===== src/rtl/decoder.sv =====
// rtl/decoder.sv - latched MIPS instruction register with combinational control decode
// Optional MDU instruction decode enabled by defining MDU_DECODE_EN.
module decoder (
    input  logic        clk,
    input  logic        reset,
    input  logic [31:0] Instr,
    input  logic        en,
    input  logic        flush,
    output logic [3:0]  MDUwrite,
    output logic [3:0]  MDUcal,
    output logic        start,
    output logic [1:0]  MDUread,
    output logic        RegWrite,
    output logic [1:0]  RegDst,
    output logic [3:0]  ALUop,
    output logic        ALUsrc,
    output logic        ExtOp,
    output logic        MemWrite,
    output logic        MemToReg,
    output logic [2:0]  NPCsel,
    output logic        illegal
);
    logic [31:0] instr_q;
    logic [5:0]  op;
    logic [5:0]  funct;
    logic        known;

    always_ff @(posedge clk or negedge reset) begin
        if (!reset) begin
            instr_q <= 32'h0;
        end else if (flush) begin
            instr_q <= 32'h0;
        end else if (en) begin
            instr_q <= Instr;
        end
    end

    assign op    = instr_q[31:26];
    assign funct = instr_q[5:0];

    always_comb begin
        MDUwrite = 4'd0;
        MDUcal   = 4'd0;
        MDUread  = 2'd0;
        RegWrite = 1'b0;
        RegDst   = 2'd0;
        ALUop    = 4'd0;
        ALUsrc   = 1'b0;
        ExtOp    = 1'b0;
        MemWrite = 1'b0;
        MemToReg = 1'b0;
        NPCsel   = 3'd0;
        known    = 1'b1;
        case (op)
            6'h00: begin
                case (funct)
                    6'h21: begin RegWrite = 1'b1; RegDst = 2'd1; ALUop = 4'd0; end
                    6'h23: begin RegWrite = 1'b1; RegDst = 2'd1; ALUop = 4'd1; end
                    6'h24: begin RegWrite = 1'b1; RegDst = 2'd1; ALUop = 4'd2; end
                    6'h25: begin RegWrite = 1'b1; RegDst = 2'd1; ALUop = 4'd3; end
                    6'h2A: begin RegWrite = 1'b1; RegDst = 2'd1; ALUop = 4'd4; end
                    6'h2B: begin RegWrite = 1'b1; RegDst = 2'd1; ALUop = 4'd5; end
                    6'h08: NPCsel = 3'd4;
`ifdef MDU_DECODE_EN
                    6'h10: begin MDUread = 2'd1; RegWrite = 1'b1; RegDst = 2'd1; end
                    6'h12: begin MDUread = 2'd2; RegWrite = 1'b1; RegDst = 2'd1; end
                    6'h11: MDUwrite = 4'd1;
                    6'h13: MDUwrite = 4'd2;
                    6'h18: MDUcal = 4'd1;
                    6'h19: MDUcal = 4'd2;
                    6'h1A: MDUcal = 4'd3;
                    6'h1B: MDUcal = 4'd4;
`endif
                    // Only the all-zero NOP is legal among the remaining funct codes
                    default: known = (instr_q == 32'h0);
                endcase
            end
            6'h0D: begin RegWrite = 1'b1; ALUop = 4'd3; ALUsrc = 1'b1; end
            6'h09: begin RegWrite = 1'b1; ALUop = 4'd0; ALUsrc = 1'b1; ExtOp = 1'b1; end
            6'h0F: begin RegWrite = 1'b1; ALUop = 4'd6; ALUsrc = 1'b1; end
            6'h23: begin RegWrite = 1'b1; ALUsrc = 1'b1; ExtOp = 1'b1; MemToReg = 1'b1; end
            6'h2B: begin MemWrite = 1'b1; ALUsrc = 1'b1; ExtOp = 1'b1; end
            6'h04: begin NPCsel = 3'd1; ALUop = 4'd1; ExtOp = 1'b1; end
            6'h05: begin NPCsel = 3'd2; ALUop = 4'd1; ExtOp = 1'b1; end
            6'h02: NPCsel = 3'd3;
            6'h03: begin NPCsel = 3'd3; RegWrite = 1'b1; RegDst = 2'd2; end
            default: known = 1'b0;
        endcase
        if (!known) begin
            MDUwrite = 4'd0;
            MDUcal   = 4'd0;
            MDUread  = 2'd0;
            RegWrite = 1'b0;
            RegDst   = 2'd0;
            ALUop    = 4'd0;
            ALUsrc   = 1'b0;
            ExtOp    = 1'b0;
            MemWrite = 1'b0;
            MemToReg = 1'b0;
            NPCsel   = 3'd0;
        end
    end

    assign start   = (MDUcal != 4'd0);
    assign illegal = ~known;

endmodule


===== config.mk =====
export PLATFORM = asap7
export DESIGN_NAME = decoder
export DESIGN_NICKNAME = d
export VERILOG_FILES = /design/src/rtl/decoder.sv
export SDC_FILE = /design/constraint.sdc
export NUM_CORES = 1
export LEC_CHECK = 0
export BUFFER_PORTS_ARGS = -buffer_cell BUFx4_ASAP7_75t_R
export CAP_MARGIN = 5
export CORE_MARGIN = 0.5
export CORE_UTILIZATION = 55
export CORNER = TC
export CTS_BUF_LIST = BUFx2_ASAP7_75t_R BUFx4_ASAP7_75t_R BUFx8_ASAP7_75t_R
export DETAILED_ROUTE_END_ITERATION = 12
export GPL_TIMING_DRIVEN = 1
export PLACE_DENSITY_LB_ADDON = 0.08
export SETUP_SLACK_MARGIN = 40.0
export SLEW_MARGIN = 20
export SYNTH_ARGS = -nofsm -noshare
export SYNTH_HDL_FRONTEND = slang
export SYNTH_SLANG_ARGS = --single-unit
export TNS_END_PERCENT = 100

===== constraint.sdc =====
# times in ps, capacitances in fF
create_clock -name clk -period 400 [get_ports clk]
set_input_delay 20 -clock clk [delete_from_list [all_inputs] [get_ports clk]]
set_output_delay 20 -clock clk [all_outputs]
set_load 10 [all_outputs]

Word level (Yosys, flattened, before mapping)
Index checks and enable logic that the tools add are counted.
W data, S select, Z words.
Word-level totals
  output and inout port bits: 26
  register bits: 32
Operators by class
  equal/unequal tests: 16
  reductions and logical operators: 11
  bitwise logic cells: 1
  mux-type cells: 24
Operators by type and width (count)
  $mux W32: 2
  $eq A6 B6 Y1 const B: 8
  $logic_not A32 Y1: 1
  $eq A6 B4 Y1 const B: 4
  $pmux W3 S4: 2
  $pmux W3 S5: 1
  $reduce_or A5 Y1: 3
  $eq A6 B2 Y1 const B: 2
  $eq A6 B3 Y1 const B: 2
  $mux W1: 12
  $reduce_or A9 Y1: 1
  $reduce_or A7 Y1: 1
  $logic_not A6 Y1: 1
  $mux W3: 2
  $reduce_or A6 Y1: 1
  $mux W4: 1
  $pmux W1 S2: 2
  $pmux W2 S2: 1
  $reduce_or A2 Y1: 2
  $mux W2: 1
  $reduce_bool A2 Y1: 1
  $not A1 Y1: 1

Depth between registers and ports, before layout
Gate-level depths: netlist of the first run.
  depth in word-level cells: 5
  gate-level depth with buffers: 5
  depth with buffers taken out: 5

Worst setup path after synthesis of the first run
No wires, ideal clock.
  kind: reg-to-output
  start: register instr_q[31]
  end: output port RegWrite
  stages on the path, launching flop included: 5
  data arrival time: 291.2 ps
  path buffers: 0
  data required time: 380.0 ps
  path slack: 88.8 ps
  cell sequence: DFFASRHQNx1 AND2x2 AND5x1 AND3x1 AO21x1
Between the ends
  longest elaborated chain between the ends: 4
  elaborated cells on any way between the ends: 17
RTL lines
  from (decl): RTL line 23  | logic [31:0] instr_q;
  from (signal assigned): RTL line 34  | instr_q <= Instr;
  $eq A6 B2 Y1, or another cell as far along: RTL line 54  | case (op)
  $reduce_or A9 Y1 (no line), or another cell as far along
  $pmux W1 S2: RTL line 54
  $mux W1 (*): RTL line 89  | if (!known) begin
  to (decl): RTL line 13  | output logic RegWrite,
Every way passes the cells marked *; elsewhere a longest branch is shown, timed or not.

Worst setup path after layout of the first run
  start: register instr_q[3]
  end: output port illegal
Between the ends
  longest elaborated chain between the ends: 5
  elaborated cells on any way between the ends: 12
RTL lines
  $eq A6 B4 Y1 / $eq A6 B6 Y1 (equally long branches): RTL line 56  | case (funct)
  $reduce_or A7 Y1 (no line)
  $mux W1 (*): RTL line 56
  $pmux W1 S2 (*): RTL line 54
  $not A1 Y1 (*): RTL line 105  | assign illegal = ~known;
  to (decl): RTL line 21  | output logic illegal
Marks and branches as above.

==> reports/qor.csv, run 1 <==
metric,value,unit
Worst Path Arrival,329,ps
sequential-to-total area share from yosys stat,41.5,%
"Cell Chain, Critical Path",AND4x1 > AND5x1 > AND5x1 > AND4x1 > AOI211x1 > BUFx4,
outcome,completed,
total power,0.196,mW
placed insts,343,
RSZ-0062 raised after global routing,false,
skew final,0,ps
Rows,26,
fill count,299,
DR vias/cell,6.03,
slowest cell delay on critical path,76,ps
CP max-delay cell,DFFASRHQNx1,
largest net degree at the start of global routing,65,
clock slew at reported path FFs,30,ps
synthesized-area fraction occupied by adder cells,0,%
Top reg by flops,instr_q,
All-Layer GR Usage,9.72,%
core area,50.8,um^2
number of H-tree levels,2,
endpoints failing setup,0,
crit path capture type,output port,
total grt overflow,0,
CP Class,reg2out,
Final Cycle Share,87.3,%
global-route wire length before repair,842,um
Post-CTS Resized,0,
Hold WC Path Type,in2reg,
simple logic cell fraction of the synthesized area,31.5,%
drt first pass iters,2,
mapped cell area,29.2,um^2
largest family of logic cells by synthesized area,simple AND/OR/NAND/NOR gates,
Layout area overhead,25.8,%
Finished Core Util,72.4,%
proportion of layout cells with a drive suffix above 1,36.0,%
pre-CTS setup slack,104,ps
initial cell density of the core,57.5,%
Max IR drop VDD,0.00136,V
sequential cell area,12.1,um^2
antenna-violating nets left,0,
WHS,7.72,ps
Register-to-Register Path Depth,2,
Final min period,349,ps
DRC Markers,0,
Worst Max-Slew Pin Slew,166,ps
root buf cell,BUFx2,
die area,68.7,um^2
TritonCTS clock tree,built,
Largest regs,instr_q x32,
CP Buf/Inv Count,1,
CP required,380,ps
Post-Route WL,504,um
max-slew violation count,0,
worst hold stages,4,
Worst slew margin,48.0,%
die height,8.29,um
Worst Path Max Fanout,5,
multi-input logic area,14.7,um^2
vias in the first global route,2028,
"reg-to-reg slack, setup",238,ps
Gate Count Post-Synth,225,
placed cell areas,35.8,um^2
Num CTS Buffers,5,
Netlist cell types,18,
Largest register FFs,32,
nets,338,
hold endpoint,instr_q[31]$_DFFE_PN0P_,
setup ws final,50.9,ps
Final Hold Viols,0,
Syn Area/Cell,0.130,um^2
Wirelength per Cell,1.42,um
n_diodes,0,
Clock Path Buffers,2,
die width,8.29,um
Yosys warnings,1,
Layout Cells excl Fill,355,
Final TNS setup,0,ps
xor-xnor portion of the synthesized cell area,0.549,%
maximum clock frequency,2.86,GHz
worst reg2reg path startpoint,instr_q[28]$_DFFE_PN0P_,
Sink Count,32,
routability cong.,0.560,
clock latency on the worst-skew pair,50,ps
Setup crit start kind,flip-flop,
Worst R2R End,instr_q[28]$_DFFE_PN0P_,
worst hold start,Instr[31],
Detailed Place HPWL,372,um
power per cell area,5330,nW/um^2
max-cap violations,0,
Compound-Gate Fraction of Synth Area,18.4,%
final instance area,36.8,um^2
via count,2140,
top cell family by delay on the critical path,simple AND/OR/NAND/NOR gates,
synthesized flop and latch total,32,
static leakage,26.1,nW
IO Pins,62,
IO buf count,49,
initial drt markers,76,
worst reg2reg max path, stage delays in order (launching register included):
cell and delay [ps]:
DFFASRHQNx1 96, OA21x2 38, NOR2x1 13
cell type report:
type | count | share of cell area [%]
flip-flops and latches | 32 | 33.0
multi-input cells | 156 | 40.1
tie cells | 44 | 5.24
clock buffers | 8 | 1.86
well taps | 52 | 4.13
inverters | 10 | 1.19
repair buffers | 53 | 14.5
routing by layer:
metal	wire (um)	track usage, %	vias up
M1	-	-	842
M2	177	21.8	1109
M3	254	19.1	154
M4	51	3.61	35
M5	20	3.20	0
M6	0	0	0
M7	0	0	-
report_power, final:
group | total [mW] | leakage (nW) | switching, mW | internal [mW]
clock network | 0.0564 | 0.716 | 0.0305 | 0.0259
registers | 0.0723 | 4.92 | 0.00531 | 0.0669
logic | 0.0672 | 20.4 | 0.0382 | 0.0289
total | 0.196 | 26.1 | 0.0741 | 0.122
what timing repair did:
action,4_1_cts,5_1_grt
setup buffers,0,2
endpoints found under the hold margin,32,0
endpoints found under the setup margin,0,1
hold buffers,2,0
synth_stat cells:
| cell | instances | share of area [%] |
|---|---|---|
| NOR2x1 | 35 | 10 |
| OA21x2 | 35 | 12 |
| NAND2x1 | 34 | 10 |
| DFFASRHQNx1 | 32 | 42 |
| BUFx2 | 25 | 6.2 |
| AND3x1 | 13 | 3.9 |
| AO21x1 | 12 | 3.6 |
| AND2x2 | 11 | 3.3 |
| INVx1 | 10 | 1.5 |
| AND4x1 | 6 | 2.1 |
| AND5x1 | 4 | 1.6 |
| AOI211x1 | 2 | 1.2 |
| AO22x1 | 1 | 0.45 |
| AO33x2 | 1 | 0.50 |
| AOI21x1 | 1 | 0.40 |
| TIEHIx1 | 1 | 0.15 |
| TIELOx1 | 1 | 0.15 |
| XOR2x2 | 1 | 0.55 |
cells in the final DEF (no fill, tap or decap):
cell type / n
AND3x1: 13
AND5x1: 4
BUFx8: 1
AO33x2: 1
AND2x2: 11
AOI21x1: 1
AO22x1: 1
BUFx4: 49
NAND2x1: 34
DFFASRHQNx1: 32
TIELOx1: 12
AOI211x1: 2
NOR2x1: 35
AND4x1: 6
AO21x1: 12
BUFx3: 2
OA21x2: 35
TIEHIx1: 32
XOR2x2: 1
INVx1: 10
BUFx2: 9
worst max-delay path by stage:
stage | startpoint | to | slack, ps | cells after the start
after floorplan | instr_q[31]$_DFFE_PN0P_ | RegWrite | 89 | 4
after global placement | instr_q[31]$_DFFE_PN0P_ | illegal | 108 | 6
after detailed placement | instr_q[31]$_DFFE_PN0P_ | illegal | 104 | 6
after CTS | instr_q[31]$_DFFE_PN0P_ | illegal | 43 | 6
after global routing | instr_q[3]$_DFFE_PN0P_ | illegal | 40 | 6
final | instr_q[3]$_DFFE_PN0P_ | illegal | 51 | 6
kinds of logic after synthesis:
kind of cell	after synthesis
XOR/XNOR	1
buffers and inverters	35
AO/OA/AOI/OAI	52
flip-flops	32
AND/OR/NAND/NOR	103
other	2
Power figures use the tool's default switching activity.
==> run 2, diff against run 1 <==
--- a/config.mk
+++ b/config.mk
@@ -7,13 +7,15 @@
 export LEC_CHECK = 0
 export BUFFER_PORTS_ARGS = -buffer_cell BUFx4_ASAP7_75t_R
 export CAP_MARGIN = 5
+export CORE_ASPECT_RATIO = 0.6
 export CORE_MARGIN = 0.5
 export CORE_UTILIZATION = 55
 export CORNER = TC
 export CTS_BUF_LIST = BUFx2_ASAP7_75t_R BUFx4_ASAP7_75t_R BUFx8_ASAP7_75t_R
 export DETAILED_ROUTE_END_ITERATION = 12
+export GPL_ROUTABILITY_DRIVEN = 1
 export GPL_TIMING_DRIVEN = 1
-export PLACE_DENSITY_LB_ADDON = 0.08
+export PLACE_DENSITY = 0.79
 export SETUP_SLACK_MARGIN = 40.0
 export SLEW_MARGIN = 20
 export SYNTH_ARGS = -nofsm -noshare
==> reports/qor.csv, run 2 (synthesis results as in run 1) <==
metric,value,unit,change
outcome,completed,,
nets,337,,-0.30%
initial cell density of the core,57.9,%,+0.40 points
drt first pass iters,3,,+1
Max IR drop VDD,0.00194,V,+43%
"commonest non-fill, non-tap cell in the layout",BUFx4,,
static leakage,26.2,nW,+0.57%
Num CTS Buffers,5,,unchanged
Worst Max-Slew Pin Slew,147,ps,-19.1 ps
TritonCTS clock tree,built,,
most frequent cells in the layout,"BUFx4 (48), OA21x2 (35), NOR2x1 (35)",,
Clock Path Buffers,2,,unchanged
Final Hold Viols,0,,unchanged
Hold WC Path Type,in2reg,,
global-route wire length before repair,868,um,+3.1%
Seq pwr share,35.8,%,-1.1 points
Sw Ratio,37.8,%,-0.062 points
Final min period,345,ps,-3.71 ps
Clk pwr share,30.9,%,+2.1 points
power per cell area,5560,nW/um^2,+4.3%
Final TNS setup,0,ps,unchanged
vias in the first global route,1994,,-1.7%
initial drt markers,31,,-59%
Worst Path Arrival,325,ps,-4 ps
Worst Path Max Fanout,7,,+2
worst reg2reg path startpoint,instr_q[29]$_DFFE_PN0P_,,
routability cong.,0.574,,+2.5%
multi-input logic area,14.8,um^2,+0.40%
root buf cell,BUFx2,,
Setup crit start kind,flip-flop,,
Logic pwr share,33.3,%,-1.0 points
Detailed Place HPWL,406,um,+9.3%
CP required,380,ps,about the same
Psw,0.0766,mW,+3.4%
Rows,20,,-23%
"reg-to-reg slack, setup",238,ps,about the same
Worst slew margin,54.0,%,+6.0 points
DRC Markers,0,,unchanged
skew final,0,ps,unchanged
RSZ-0062 raised after global routing,false,,
Layout Cells excl Fill,342,,-3.7%
IO Pins,62,,unchanged
Sink Count,32,,unchanged
proportion of layout cells with a drive suffix above 1,35.8,%,-0.21 points
placed insts,331,,-3.5%
endpoints failing setup,0,,unchanged
fill count,290,,-3.0%
number of H-tree levels,2,,unchanged
Post-Route WL,535,um,+6.2%
Layout area overhead,24.9,%,
WHS,7.25,ps,-0.474 ps
antenna-violating nets left,0,,unchanged
via count,2204,,+3.0%
largest net degree at the start of global routing,65,,unchanged
crit path capture type,output port,,
die width,10.4,um,+26%
Largest regs,instr_q x32,,
Int Power,0.126,mW,+3.7%
Final Cycle Share,86.3,%,-0.93 points
Wirelength per Cell,1.56,um,+10%
Largest register FFs,32,,unchanged
DR vias/cell,6.44,,+6.9%
max-cap violations,0,,unchanged
core area,50.4,um^2,-0.69%
All-Layer GR Usage,9.97,%,+0.25 points
clock latency on the worst-skew pair,51,ps,about the same
critical path endpoint,illegal,,
total grt overflow,0,,unchanged
die height,6.65,um,-20%
CP Class,reg2out,,
maximum clock frequency,2.90,GHz,+1.1%
max-slew violation count,0,,unchanged
n_diodes,0,,unchanged
Top reg by flops,instr_q,,
Register-to-Register Path Depth,2,,unchanged
die area,69.2,um^2,+0.69%
clock slew at reported path FFs,32,ps,+2 ps
Crit. Startpoint,instr_q[31]$_DFFE_PN0P_,,
Worst R2R End,instr_q[29]$_DFFE_PN0P_,,
sequential cell area,12.1,um^2,unchanged
IO buf count,49,,unchanged
[run 2: cell count changes in the layout (fill, tap and decap cells not counted), sizes merged]
| cell | before | now |
|---|---|---|
| INV | 10 | 11 |
| BUF | 61 | 59 |
[run 2: power groups by stage]
stage	Clock [mW]	Combinational, mW	Sequential, mW
floorplan	0	0.0535	0.0727
global placement	0	0.0658	0.0745
detailed placement	0	0.0662	0.0745
CTS	0.0631	0.0667	0.0725
global route	0.0661	0.0700	0.0729
finish	0.0627	0.0675	0.0726
[run 2: critical path, cell delays in order, from the launching register on]
cell,delay (ps)
DFFASRHQNx1,82
AND2x4,32
AND5x1,51
AND2x2,30
AND4x1,31
AOI211x1,13
BUFx4f,33
[run 2: metrics by stage]
step	power, mW	area [um^2]	util (%)	worst slack [ps]
after global placement	0.140	35.4	70.2	107
final	0.203	36.5	72.3	54.6
after global routing	0.209	36.5	72.3	45.0
after CTS	0.202	36.3	72.0	41.9
after floorplan	0.126	31.1	-	88.8
after detailed placement	0.141	35.4	70.2	103
[run 2: worst min-delay path by stage]
stage / start / endpoint / cells past startpoint
after floorplan: reset / instr_q[0]$_DFFE_PN0P_ / 0
after global placement: reset / instr_q[11]$_DFFE_PN0P_ / 1
after detailed placement: reset / instr_q[12]$_DFFE_PN0P_ / 1
after CTS: Instr[16] / instr_q[16]$_DFFE_PN0P_ / 4
after global routing: Instr[20] / instr_q[20]$_DFFE_PN0P_ / 4
final: Instr[13] / instr_q[13]$_DFFE_PN0P_ / 4
[run 2: final cells by class]
type | instances | share of cell area [%]
clock buffers | 7 | 1.96
clock inverters | 1 | 0.200
inverters | 10 | 1.20
multi-input cells | 156 | 40.6
flip-flops and latches | 32 | 33.2
well taps | 40 | 3.20
tie cells | 44 | 5.27
repair buffers | 52 | 14.4
[run 2: timing repair]
| action | in CTS | in global routing |
|---|---|---|
| endpoints found under the setup margin | 0 | 1 |
| hold buffers | 2 | 0 |
| hold endpoints to repair | 32 | 0 |
| setup buffers | 0 | 1 |
| resized for setup | 0 | 2 |
[run 2: metal layers]
| layer | vias to the layer above | wire length (um) | share of wire [%] | track usage [%] |
|---|---|---|---|---|
| M3 | 170 | 242 | 45 | 18.6 |
| M4 | 47 | 67 | 13 | 3.55 |
| M6 | 0 | 0 | 0 | 0 |
| M5 | 0 | 16 | 3.0 | 1.89 |
| M1 | 840 | - | - | - |
| M7 | - | 0 | 0 | 0 |
| M2 | 1147 | 208 | 39 | 25.0 |
